<file path="config.mk">
export PLATFORM = ihp-sg13g2
export DESIGN_NAME = cluster_unpacker
export DESIGN_NICKNAME = d
export VERILOG_FILES = /design/src/rtl/cluster_unpacker.sv
export SDC_FILE = /design/constraint.sdc
export NUM_CORES = 2
export LEC_CHECK = 0
export BUFFER_PORTS_ARGS = -buffer_cell sg13g2_buf_2
export CAP_MARGIN = 20
export CORE_ASPECT_RATIO = 0.9
export CORE_MARGIN = 17
export CORE_UTILIZATION = 50
export CTS_BUF_LIST = sg13g2_buf_2 sg13g2_buf_4 sg13g2_buf_8
export DETAILED_ROUTE_END_ITERATION = 7
export GPL_TIMING_DRIVEN = 0
export PLACE_DENSITY = 0.69
export SYNTH_ARGS = -nofsm -noshare
export SYNTH_HDL_FRONTEND = slang
export SYNTH_SLANG_ARGS = --single-unit
</file>
<file path="constraint.sdc">
create_clock -name clock -period 2.65 [get_ports clock]
set_clock_uncertainty 0.1 [all_clocks]
set_input_delay 0.265 -clock clock [delete_from_list [all_inputs] [get_ports clock]]
set_output_delay 0.265 -clock clock [all_outputs]
set_load 0.005 [all_outputs]
</file>
<file path="src/rtl/cluster_unpacker.sv">
`default_nettype none
// ============================================================================
// Module   : cluster_unpacker
// Brief    : Expands serial (address, size) cluster words back into a 768-bit
//            s-bit map, accumulated per frame and emitted on the next frame.
// Revision : 1.0 - initial release
// ============================================================================
module cluster_unpacker #(
    parameter int MXCLUSTERS = 8,
    parameter int MXADR      = 768
) (
    input  logic         clock,
    input  logic         reset,
    input  logic         frame_start,
    input  logic         cluster_valid,
    input  logic [10:0]  cluster_adr,
    input  logic [2:0]   cluster_cnt,
    output logic [767:0] vpfs_out,
    output logic         vpfs_valid,
    output logic         overflow,
    output logic [7:0]   overflow_cnt,
    output logic [7:0]   bad_adr_cnt
);

    localparam int                c_MAP_W   = 768;
    localparam int                c_CNT_W   = $clog2(MXCLUSTERS + 1);
    localparam logic [c_CNT_W-1:0] c_MAX_CNT = c_CNT_W'(MXCLUSTERS);
    localparam logic [11:0]       c_MXADR   = 12'(MXADR);
    localparam logic [7:0]        c_SAT     = 8'hFF;

    localparam logic [0:0] c_ST_IDLE  = 1'b0;
    localparam logic [0:0] c_ST_ACCUM = 1'b1;

    logic [0:0]         r_state;
    logic [0:0]         w_state_nxt;
    logic [c_MAP_W-1:0] r_work;
    logic [c_CNT_W-1:0] r_count;
    logic               r_frame_ovf;
    logic [c_MAP_W-1:0] r_vpfs;
    logic               r_vpfs_valid;
    logic               r_overflow;
    logic [7:0]         r_ovf_cnt;
    logic [7:0]         r_bad_cnt;

    logic [7:0]         w_span;
    logic [c_MAP_W-1:0] w_mask;
    logic               w_adr_ok;
    logic               w_take;
    logic               w_full;
    logic               w_drop;
    logic               w_accept;
    logic               w_bad;
    logic               w_emit;
    logic [c_MAP_W-1:0] w_base_map;
    logic [c_CNT_W-1:0] w_base_cnt;
    logic               w_base_fovf;
    logic [c_MAP_W-1:0] w_next_map;
    logic [c_CNT_W-1:0] w_next_cnt;
    logic               w_next_fovf;

    // Run of cnt+1 ones shifted to adr; bits beyond the top fall off, so no wrap.
    always_comb begin
        w_span   = 8'hFF >> (3'd7 - cluster_cnt);
        w_mask   = {{(c_MAP_W-8){1'b0}}, w_span} << cluster_adr;
        w_adr_ok = ({1'b0, cluster_adr} < c_MXADR);
    end

    // A frame_start opens a fresh frame, so any same-cycle cluster lands in the new one.
    always_comb begin
        w_take      = cluster_valid && (r_state == c_ST_ACCUM);
        w_emit      = frame_start && (r_state == c_ST_ACCUM);
        w_base_map  = frame_start ? '0 : r_work;
        w_base_cnt  = frame_start ? '0 : r_count;
        w_base_fovf = frame_start ? 1'b0 : r_frame_ovf;
        w_full      = (w_base_cnt == c_MAX_CNT);
        w_drop      = w_take && w_full;
        w_accept    = w_take && !w_full;
        w_bad       = w_accept && !w_adr_ok;
        w_next_map  = w_base_map | ((w_accept && w_adr_ok) ? w_mask : '0);
        w_next_cnt  = w_base_cnt + c_CNT_W'(w_accept);
        w_next_fovf = w_base_fovf | w_drop;
    end

    always_comb begin
        w_state_nxt = r_state;
        if (frame_start) begin
            w_state_nxt = c_ST_ACCUM;
        end
    end

    always_ff @(posedge clock) begin
        if (reset) begin
            r_state      <= c_ST_IDLE;
            r_work       <= '0;
            r_count      <= '0;
            r_frame_ovf  <= 1'b0;
            r_vpfs       <= '0;
            r_vpfs_valid <= 1'b0;
            r_overflow   <= 1'b0;
            r_ovf_cnt    <= '0;
            r_bad_cnt    <= '0;
        end else begin
            r_state      <= w_state_nxt;
            r_work       <= w_next_map;
            r_count      <= w_next_cnt;
            r_frame_ovf  <= w_next_fovf;
            r_vpfs_valid <= w_emit;
            if (w_emit) begin
                r_vpfs     <= r_work;
                r_overflow <= r_frame_ovf;
            end
            if (w_drop && (r_ovf_cnt != c_SAT)) begin
                r_ovf_cnt <= r_ovf_cnt + 8'd1;
            end
            if (w_bad && (r_bad_cnt != c_SAT)) begin
                r_bad_cnt <= r_bad_cnt + 8'd1;
            end
        end
    end

    assign vpfs_out     = r_vpfs;
    assign vpfs_valid   = r_vpfs_valid;
    assign overflow     = r_overflow;
    assign overflow_cnt = r_ovf_cnt;
    assign bad_adr_cnt  = r_bad_cnt;

endmodule
`default_nettype wire

</file>
<file path="ihp-sg13g2_excerpts/config.mk">
# From ihp-sg13g2/config.mk (excerpt)
# The design's config.mk overrides what is set with ?=.
export DONT_USE_CELLS += \
sg13g2_lgcp_1 \
sg13g2_sighold \
sg13g2_slgcp_1 \
sg13g2_dfrbp_2
export IO_PLACER_V ?= Metal2
export IO_PLACER_H ?= Metal3
export CORE_MARGIN ?= 17.5
export PLACE_DENSITY ?= 0.65
export MIN_ROUTING_LAYER    ?= Metal2
export MAX_ROUTING_LAYER    ?= Metal5
</file>
<file path="ihp-sg13g2_excerpts/tech.lef">
# From ihp-sg13g2/lef/sg13g2_tech.lef (excerpt)
LAYER Metal2
  TYPE ROUTING ;
  DIRECTION VERTICAL ;
  PITCH 0.48 ;
  WIDTH 0.20 ;
END Metal2
LAYER Metal3
  TYPE ROUTING ;
  DIRECTION HORIZONTAL ;
  PITCH 0.42 ;
  WIDTH 0.20 ;
END Metal3
LAYER Metal4
  TYPE ROUTING ;
  DIRECTION VERTICAL ;
  PITCH 0.48 ;
  WIDTH 0.20 ;
END Metal4
LAYER Metal5
  TYPE ROUTING ;
  DIRECTION HORIZONTAL ;
  PITCH 0.42 ;
  WIDTH 0.20 ;
END Metal5
# From ihp-sg13g2/lef/sg13g2_stdcell.lef (excerpt)
SITE CoreSite
  CLASS CORE ;
  SIZE 0.48 BY 3.78 ;
END CoreSite
</file>
<file path="ihp-sg13g2_excerpts/setRC.tcl">
# From ihp-sg13g2/setRC.tcl (excerpt)
# kohm/um and pF/um, for estimates until the routed wires are extracted.
set_layer_rc -layer Metal2 -resistance 2.53519E-03 -capacitance 1.69121E-04
set_layer_rc -layer Metal3 -resistance 1.54329E-03 -capacitance 1.82832E-04
set_layer_rc -layer Metal4 -resistance 6.31424E-04 -capacitance 1.66454E-04
set_layer_rc -layer Metal5 -resistance 6.84051E-04 -capacitance 8.57431E-05
set_wire_rc -signal -resistance 2.07259E-03 -capacitance 1.73072E-04
set_wire_rc -clock -resistance 2.48603E-03 -capacitance 1.44812E-04
</file>
<file path="ihp-sg13g2_excerpts/cells.lib">
/* Excerpt of the cell library that the flow read, with its values unchanged. It holds, for a
   selection of cell families, the type with the most total area after synthesis. It also covers
   part of the worst setup path after synthesis. Delay tables are given for some arcs of that path,
   cut to the rows and columns near its slews and loads. Of an arc's conditions, only those that set
   its delay on the path are kept. Further tables are examples, with their first few index points
   only. Other cells, attributes and tables are omitted. */
/* ihp-sg13g2/lib/sg13g2_stdcell_typ_1p20V_25C.lib */
library (sg13g2_stdcell_typ_1p20V_25C) {
  delay_model : table_lookup;
  capacitive_load_unit (1,pf);
  leakage_power_unit : "1pW";
  time_unit : "1ns";
  voltage_unit : "1V";
  nom_temperature : 25;
  nom_voltage : 1.2;
  operating_conditions (sg13g2_stdcell_typ_1p20V_25C) {
    process : 1;
    temperature : 25;
    voltage : 1.2;
  }
  power_lut_template (POWER_7x7ds1) {
    variable_1 : input_transition_time;
    variable_2 : total_output_net_capacitance;
  }
  lu_table_template (TIMING_DELAY_7x7ds1) {
    variable_1 : input_net_transition;
    variable_2 : total_output_net_capacitance;
  }
  power_lut_template (passive_POWER_7x1ds1) {
    variable_1 : input_transition_time;
  }
  cell (sg13g2_a21oi_1) {
    area : 9.072;
    cell_leakage_power : 114.477;
    pin (Y) {
      direction : "output";
      function : "!((A1*A2)+B1)";
    }
    pin (A1) {
      direction : "input";
      capacitance : 0.00301392;
    }
    pin (A2) {
      direction : "input";
      capacitance : 0.00304949;
    }
    pin (B1) {
      direction : "input";
      capacitance : 0.00287829;
    }
  }
  cell (sg13g2_a221oi_1) {
    area : 14.5152;
    pin (Y) {
      direction : "output";
      function : "!((A1*A2)+(B1*B2)+C1)";
      timing () {
        related_pin : "A2";
        timing_sense : negative_unate;
        timing_type : combinational;
        when : "(A1 * B1 * !B2 * !C1)";
        cell_rise (TIMING_DELAY_7x7ds1) {
          index_1 ("0.0186, 0.0966");
          index_2 ("0.001, 0.0234");
          values ( \
            "0.118621, 0.318279", \
            "0.148888, 0.349803" \
          );
        }
      }
    }
    pin (A1) {
      direction : "input";
      capacitance : 0.00296655;
    }
    pin (A2) {
      direction : "input";
      capacitance : 0.00300247;
    }
    pin (B1) {
      direction : "input";
      capacitance : 0.00292453;
    }
    pin (B2) {
      direction : "input";
      capacitance : 0.00302059;
    }
    pin (C1) {
      direction : "input";
      capacitance : 0.0028559;
    }
  }
  cell (sg13g2_buf_16) {
    area : 45.36;
    pin (X) {
      direction : "output";
      function : "A";
      timing () {
        related_pin : "A";
        timing_sense : positive_unate;
        timing_type : combinational;
        cell_rise (TIMING_DELAY_7x7ds1) {
          index_1 ("0.0186, 0.0966, 0.174");
          index_2 ("0.001, 0.3744, 0.624");
          values ( \
            "0.0559696, 0.129942, 0.174003", \
            "0.09361, 0.168776, 0.212744", \
            "0.118026, 0.195208, 0.238981" \
          );
        }
      }
    }
    pin (A) {
      direction : "input";
      capacitance : 0.0170499;
    }
  }
  cell (sg13g2_dfrbpq_1) {
    area : 48.9888;
    cell_leakage_power : 510.516;
    pin (Q) {
      direction : "output";
      function : "IQ";
    }
    pin (CLK) {
      direction : "input";
      capacitance : 0.00276968;
      internal_power () {
        rise_power (passive_POWER_7x1ds1) {
          index_1 ("0.0186, 0.0966");
          values ( \
            "0.0110468, 0.0106605" \
          );
        }
      }
    }
    pin (D) {
      direction : "input";
      capacitance : 0.00141962;
    }
    pin (RESET_B) {
      direction : "input";
      capacitance : 0.00508666;
    }
    ff (IQ,IQN) {
      clear : "RESET_B'";
      clocked_on : "CLK";
      next_state : "D";
    }
  }
  cell (sg13g2_nand2_1) {
    area : 7.2576;
    cell_leakage_power : 81.2456;
    pin (Y) {
      direction : "output";
      function : "!(A*B)";
      timing () {
        related_pin : "A";
        timing_sense : negative_unate;
        timing_type : combinational;
        cell_fall (TIMING_DELAY_7x7ds1) {
          index_1 ("0.0186, 0.0966");
          index_2 ("0.001, 0.0234, 0.039");
          values ( \
            "0.0301493, 0.124142, 0.187883", \
            "0.0529312, 0.165599, 0.230177" \
          );
        }
      }
      internal_power () {
        related_pin : "B";
        rise_power (POWER_7x7ds1) {
          index_1 ("0.0186, 0.0966, 0.174");
          index_2 ("0.001, 0.0234, 0.039");
          values ( \
            "0.00191815, 0.00206323, 0.00203896", \
            "0.00176814, 0.00192937, 0.00193448", \
            "0.00188254, 0.00186873, 0.00190522" \
          );
        }
      }
    }
    pin (A) {
      direction : "input";
      capacitance : 0.00288593;
    }
    pin (B) {
      direction : "input";
      capacitance : 0.00297812;
    }
  }
  cell (sg13g2_o21ai_1) {
    area : 9.072;
    pin (Y) {
      direction : "output";
      function : "!((A1+A2)*B1)";
      timing () {
        related_pin : "A1";
        timing_sense : negative_unate;
        timing_type : combinational;
        cell_rise (TIMING_DELAY_7x7ds1) {
          index_1 ("0.0186, 0.0966, 0.174");
          index_2 ("0.001, 0.0234");
          values ( \
            "0.0668415, 0.223627", \
            "0.0953483, 0.256032", \
            "0.113884, 0.283765" \
          );
        }
        cell_fall (TIMING_DELAY_7x7ds1) {
          index_1 ("0.174, 0.3294");
          index_2 ("0.001, 0.0234, 0.039");
          values ( \
            "0.089886, 0.206298, 0.274053", \
            "0.11147, 0.254549, 0.329951" \
          );
        }
      }
    }
    pin (A1) {
      direction : "input";
      capacitance : 0.00337155;
    }
    pin (A2) {
      direction : "input";
      capacitance : 0.0033406;
    }
    pin (B1) {
      direction : "input";
      capacitance : 0.00320963;
    }
  }
  cell (sg13g2_or3_2) {
    area : 14.5152;
    pin (X) {
      direction : "output";
      function : "(A+B+C)";
      timing () {
        related_pin : "C";
        timing_sense : positive_unate;
        timing_type : combinational;
        cell_fall (TIMING_DELAY_7x7ds1) {
          index_1 ("0.0186, 0.0966, 0.174");
          index_2 ("0.001, 0.0468");
          values ( \
            "0.14715, 0.238257", \
            "0.176926, 0.267841", \
            "0.204113, 0.29589" \
          );
        }
      }
    }
    pin (A) {
      direction : "input";
      capacitance : 0.00258569;
    }
    pin (B) {
      direction : "input";
      capacitance : 0.00252154;
    }
    pin (C) {
      direction : "input";
      capacitance : 0.00239671;
    }
  }
}
</file>
Use of the excerpt's cells after synthesis.
Instances and area: dfrbpq_1 (number 1560, total area 76422.5 um^2); nand2_1 (number 2344, total area 17011.8 um^2); a21oi_1 (number 823, total area 7466.3 um^2); o21ai_1 (number 743, total area 6740.5 um^2); buf_16 (number 11, total area 499.0 um^2); a221oi_1 (number 7, total area 101.6 um^2); or3_2 (number 1, total area 14.5 um^2); types not in the excerpt (35) (number 1092, total area 10572.2 um^2); total (number 6581, total area 118828.4 um^2).

Cell delays on the worst setup path before layout. OpenSTA, ideal clock, no wires.

Path kind: in2reg. Arrival at the input port: 0.2650 ns.

Arc by arc: buf_8 (arc A -> X, transitions rise -> rise, input transition 0.0000 ns, fanout 5, load capacitance 0.0284 pF, cell delay 0.0575 ns, arrival at the output 0.3225 ns); buf_16 (arc A -> X, transitions rise -> rise, input transition 0.0267 ns, fanout 10, load capacitance 0.0357 pF, cell delay 0.0668 ns, arrival at the output 0.3893 ns); nand2_1 (arc A -> Y, transitions rise -> fall, input transition 0.0232 ns, fanout 3, load capacitance 0.0088 pF, cell delay 0.0646 ns, arrival at the output 0.4539 ns); a221oi_1 (arc A2 -> Y, transitions fall -> rise, input transition 0.0618 ns, fanout 3, load capacitance 0.0094 pF, cell delay 0.2103 ns, arrival at the output 0.6642 ns); o21ai_1 (arc A1 -> Y, transitions rise -> fall, input transition 0.1854 ns, fanout 1, load capacitance 0.0036 pF, cell delay 0.1049 ns, arrival at the output 0.7691 ns); buf_4 (arc A -> X, transitions fall -> fall, input transition 0.0600 ns, fanout 4, load capacitance 0.0092 pF, cell delay 0.0880 ns, arrival at the output 0.8572 ns); or3_2 (arc C -> X, transitions fall -> fall, input transition 0.0238 ns, fanout 1, load capacitance 0.0084 pF, cell delay 0.1639 ns, arrival at the output 1.0211 ns); buf_8 (arc A -> X, transitions fall -> fall, input transition 0.0494 ns, fanout 3, load capacitance 0.0233 pF, cell delay 0.0856 ns, arrival at the output 1.1067 ns); buf_16 (arc A -> X, transitions fall -> fall, input transition 0.0253 ns, fanout 10, load capacitance 0.0328 pF, cell delay 0.0720 ns, arrival at the output 1.1787 ns); o21ai_1 (arc A1 -> Y, transitions fall -> rise, input transition 0.0223 ns, fanout 1, load capacitance 0.0014 pF, cell delay 0.0711 ns, arrival at the output 1.2497 ns).

Arrival: 1.2497 ns. Data required time: 2.4221 ns. Path slack: 1.1723 ns.

==> impl_table.tex <==
\begin{tabular}{lr}
\hline
Metric & Value \\
\hline
\multicolumn{2}{l}{\textbf{Global routing}} \\
Via count of the first global-routing pass & 55230 \\
Global-route wire length before repair & 499.1 mm \\
Initial antenna violation count & 4 \\
Overall overflow remaining after global route & 0 \\
Pin count of the biggest net entering global routing & 17 \\
Global router's overall resource usage & 16.86\% \\
\multicolumn{2}{l}{\textbf{Logic synthesis}} \\
Synthesized area divided by synthesized cell count & 18.06 µm² \\
Cells after synthesis & 6581 \\
Cell area after synthesis & 118800 µm² \\
Fraction of synthesized area in multiplexers & 0.03054\% \\
Number of distinct library cells after synthesis & 42 \\
Yosys warns & 1 \\
Fraction of synthesized cell area in xor and xnor cells & 0.1466\% \\
Compound-Gate Fraction of Synth Area & 12.69\% \\
Area share of and/or/nand/nor cells after synthesis & 17.13\% \\
Post-synthesis sequential element count & 1560 \\
Share of the yosys chip area belonging to registers & 64.31\% \\
Main combinational cell family by area after synthesis & simple AND/OR/NAND/NOR gates \\
Top\_reg\_cell synth & sg13g2\_dfrbpq\_1 \\
\multicolumn{2}{l}{\textbf{Setup path}} \\
Setup CP Type & input pin to register \\
Arrival time of data at the critical path endpoint & 2850 ps \\
Startpoint Class & input pin \\
Top fanout value on the critical path & 8 \\
Worst endpoint required time & 2920 ps \\
Setup slack of the most critical reg-to-reg path & 210 ps \\
Kind of capture point of the worst setup path & register \\
\multicolumn{2}{l}{\textbf{Timing}} \\
RSZ-0062 raised after global routing & no \\
Clock period minus final worst setup slack & 2584 ps \\
Number of max-fanout violations in the final report & 3 \\
Ratio of final minimum period to clock period & 97.53\% \\
Upper clock frequency limit & 386.9 MHz \\
Worst relative slew slack & 57.24\% \\
Number of failing hold endpoints at the final stage & 0 \\
Fin. max-slew vios & 0 \\
Setup violation total in the final timing report & 0 \\
Transition time at the pin with the least slew margin & 1072 ps \\
\multicolumn{2}{l}{\textbf{Detailed routing}} \\
Count of TritonRoute iterations in the first routing pass & 6 \\
ANT nets after route & 0 \\
Post-route DRC violation count & 0 \\
Detailed Route WL & 367.6 mm \\
Detailed-route via count & 55950 \\
Average vias per placed instance & 5.791 \\
Drt wl/cell & 38.05 µm \\
DR iter-0 viols & 4243 \\
\multicolumn{2}{l}{\textbf{Clock tree}} \\
Clock tree from TritonCTS & built \\
Number of setup buffers added after CTS & 0 \\
Clock Sinks & 1560 \\
Worst skew pair latency & 510 ps \\
CTS Buf Count & 245 \\
Deepest clock path buffer count & 4 \\
CTS H-Tree Depth & 5 \\
CTS clk-pin slew, worst paths & 40 ps \\
Clock root buffer & sg13g2\_buf\_8 \\
\multicolumn{2}{l}{\textbf{Run status}} \\
Violated checks & max-fanout violations \\
Result of the run & finished, violations left \\
\multicolumn{2}{l}{\textbf{Pwr}} \\
Power density over the cells & 319.0 nW/µm² \\
Leak Pwr & 6188 nW \\
Max rail drop VDD & 12.62 mV \\
\multicolumn{2}{l}{\textbf{Floorplan}} \\
Chip width & 547.9 µm \\
Num tapcells & 0 \\
Row count & 121 \\
Core Box Area & 234700 µm² \\
Die Area & 272000 µm² \\
Num ports & 804 \\
Die Y-Extent & 496.5 µm \\
Starting Density & 50.63\% \\
\multicolumn{2}{l}{\textbf{Final layout}} \\
Final design utilization & 62.52\% \\
Total number of nets in the final design & 9661 \\
Cell Count, Final, Fillers Out & 9661 \\
Fraction of layout cells with a size suffix above 1 & 14.70\% \\
Area added between synthesis and finish & 23.47\% \\
\multicolumn{2}{l}{\textbf{Placement}} \\
Total half-perimeter wirelength after legalization and detailed placement & 295.6 mm \\
Port Buf Inserts & 790 \\
Final estimated routing congestion in global placement & 0.5672 \\
\# placed instances & 9394 \\
\multicolumn{2}{l}{\textbf{Job}} \\
Max-cap viol count & 0 \\
\multicolumn{2}{l}{\textbf{Worst hold path}} \\
Classification of the worst-slack hold path & input pin to register \\
\hline
\end{tabular}
[layer usage]
layer | routed length, µm | track usage [%]
Metal2 | 166700 | 37.18
Metal3 | 175800 | 29.20
Metal4 | 24330 | 1.926
Metal5 | 736 | 0.03936
[area by class of cell]
type	count	area, µm²
multi-input cells	4342	35640
diodes	13	70.76
fillers	12090	87970
inverters	22	134.3
plain buffers	656	6626
tie cells	1560	11320
flip-flops and latches	1560	76420
clock inverters	3	29.03
clock buffers	249	5873
repair buffers	1256	10610
[report_power, final]
part	internal, mW	switching, mW
Clock	6.94	6.09
Sequential	31.8	0.00312
Combinational	0.383	1.55
Total	39.2	7.65
[timing repair]
item	in CTS	in global routing
endpoints found under the hold margin	4	0
setup endpoints to repair	5	5
hold buffers	2	0
gates cloned	0	0
gates resized for setup	1	2
[registers in the layout, summed over array words and instances (netlist names)]
signal,flops
r_frame_ovf,1
r_state,1
r_count,4
vpfs_out,768
vpfs_valid,1
bad_adr_cnt,8
overflow,1
r_work,768
overflow_cnt,8
[final timing paths]
| path | to | cells after the start | start |
|---|---|---|---|
| worst min-delay path | r_work[230]$_SDFF_PP0_ | 5 | cluster_adr[2] |
| worst max-delay path | r_work[654]$_SDFF_PP0_ | 15 | cluster_adr[1] |
| worst max register to register | r_work[431]$_SDFF_PP0_ | 12 | r_count[1]$_SDFF_PP0_ |
| worst min register to register | r_work[247]$_SDFF_PP0_ | 2 | r_work[247]$_SDFF_PP0_ |
[cell families after synthesis]
family | after synthesis
XOR/XNOR | 12
buffers and inverters | 678
AND/OR/NAND/NOR | 2687
other | 1
AO/OA/AOI/OAI | 1641
multiplexers | 2
flip-flops | 1560
[synth_stat cells (2+ instances only)]
cell / count / area [µm²]
sg13g2_buf_2: 191 / 1733
sg13g2_buf_8: 34 / 802.0
sg13g2_nor2_2: 7 / 76.20
sg13g2_nand2b_1: 15 / 136.1
sg13g2_nor2b_1: 11 / 99.79
sg13g2_o21ai_1: 743 / 6740
sg13g2_a22oi_1: 55 / 596.7
sg13g2_nand4_1: 27 / 293.9
sg13g2_and3_1: 8 / 101.6
sg13g2_inv_1: 18 / 97.98
sg13g2_or4_1: 2 / 29.03
sg13g2_nor4_1: 27 / 293.9
sg13g2_and4_1: 3 / 43.55
sg13g2_a21oi_1: 823 / 7466
sg13g2_nor3_1: 24 / 217.7
sg13g2_or2_1: 7 / 63.50
sg13g2_dfrbpq_1: 1560 / 76420
sg13g2_buf_1: 345 / 2504
sg13g2_xor2_1: 3 / 43.55
sg13g2_nor4_2: 4 / 87.09
sg13g2_nand2_2: 30 / 326.6
sg13g2_mux2_1: 2 / 36.29
sg13g2_nand2_1: 2344 / 17010
sg13g2_and2_1: 22 / 199.6
sg13g2_a21o_1: 10 / 127.0
sg13g2_nor2_1: 68 / 493.5
sg13g2_inv_4: 2 / 21.77
sg13g2_a221oi_1: 7 / 101.6
sg13g2_buf_4: 75 / 1089
sg13g2_xnor2_1: 9 / 130.6
sg13g2_a21oi_2: 3 / 43.55
sg13g2_nor3_2: 7 / 114.3
sg13g2_buf_16: 11 / 499.0
sg13g2_inv_2: 2 / 14.52
sg13g2_nand3_1: 72 / 653.2
sg13g2_or2_2: 4 / 43.55
[through the flow]
step                      power (mW)  cell area (µm²)  TNS (ps)  worst slack [ps]  hold WS (ps)
after floorplan                33.14           130100         0              1172         162.2
after global placement         33.78           137300         0             430.2         171.3
after detailed placement       34.02           140700    -71030            -674.9         175.4
after CTS                      46.57           146600         0             121.3         5.509
after global routing           47.64           146700         0             76.66        0.6598
final                          46.81           146700         0             65.54         92.69
[layout by cell type, fill, tap and decap left out, drive strengths merged, types with 13 or more instances in the layout]
cell	Yosys	layout
a21oi	826	826
a22oi	55	55
and2	22	22
antennanp	0	13
buf	656	2159
dfrbpq	1560	1560
inv	22	25
nand2	2374	2374
nand2b	16	16
nand3	72	72
nand4	27	27
nor2	75	75
nor3	31	31
nor4	31	31
o21ai	743	743
tiehi	1	1560
[worst max-delay path: stages]
cell and delay [ps]:
sg13g2_buf_2 110, sg13g2_buf_16 100, sg13g2_buf_1 150, sg13g2_and2_1 130, sg13g2_and3_1 90, sg13g2_buf_4 80, sg13g2_buf_1 220, sg13g2_and3_1 150
sg13g2_a21oi_1 90, sg13g2_buf_1 130, sg13g2_buf_4 150, sg13g2_buf_1 380, sg13g2_buf_4 270, sg13g2_buf_1 380, sg13g2_o21ai_1 140
(Power assumes the default switching activity.)
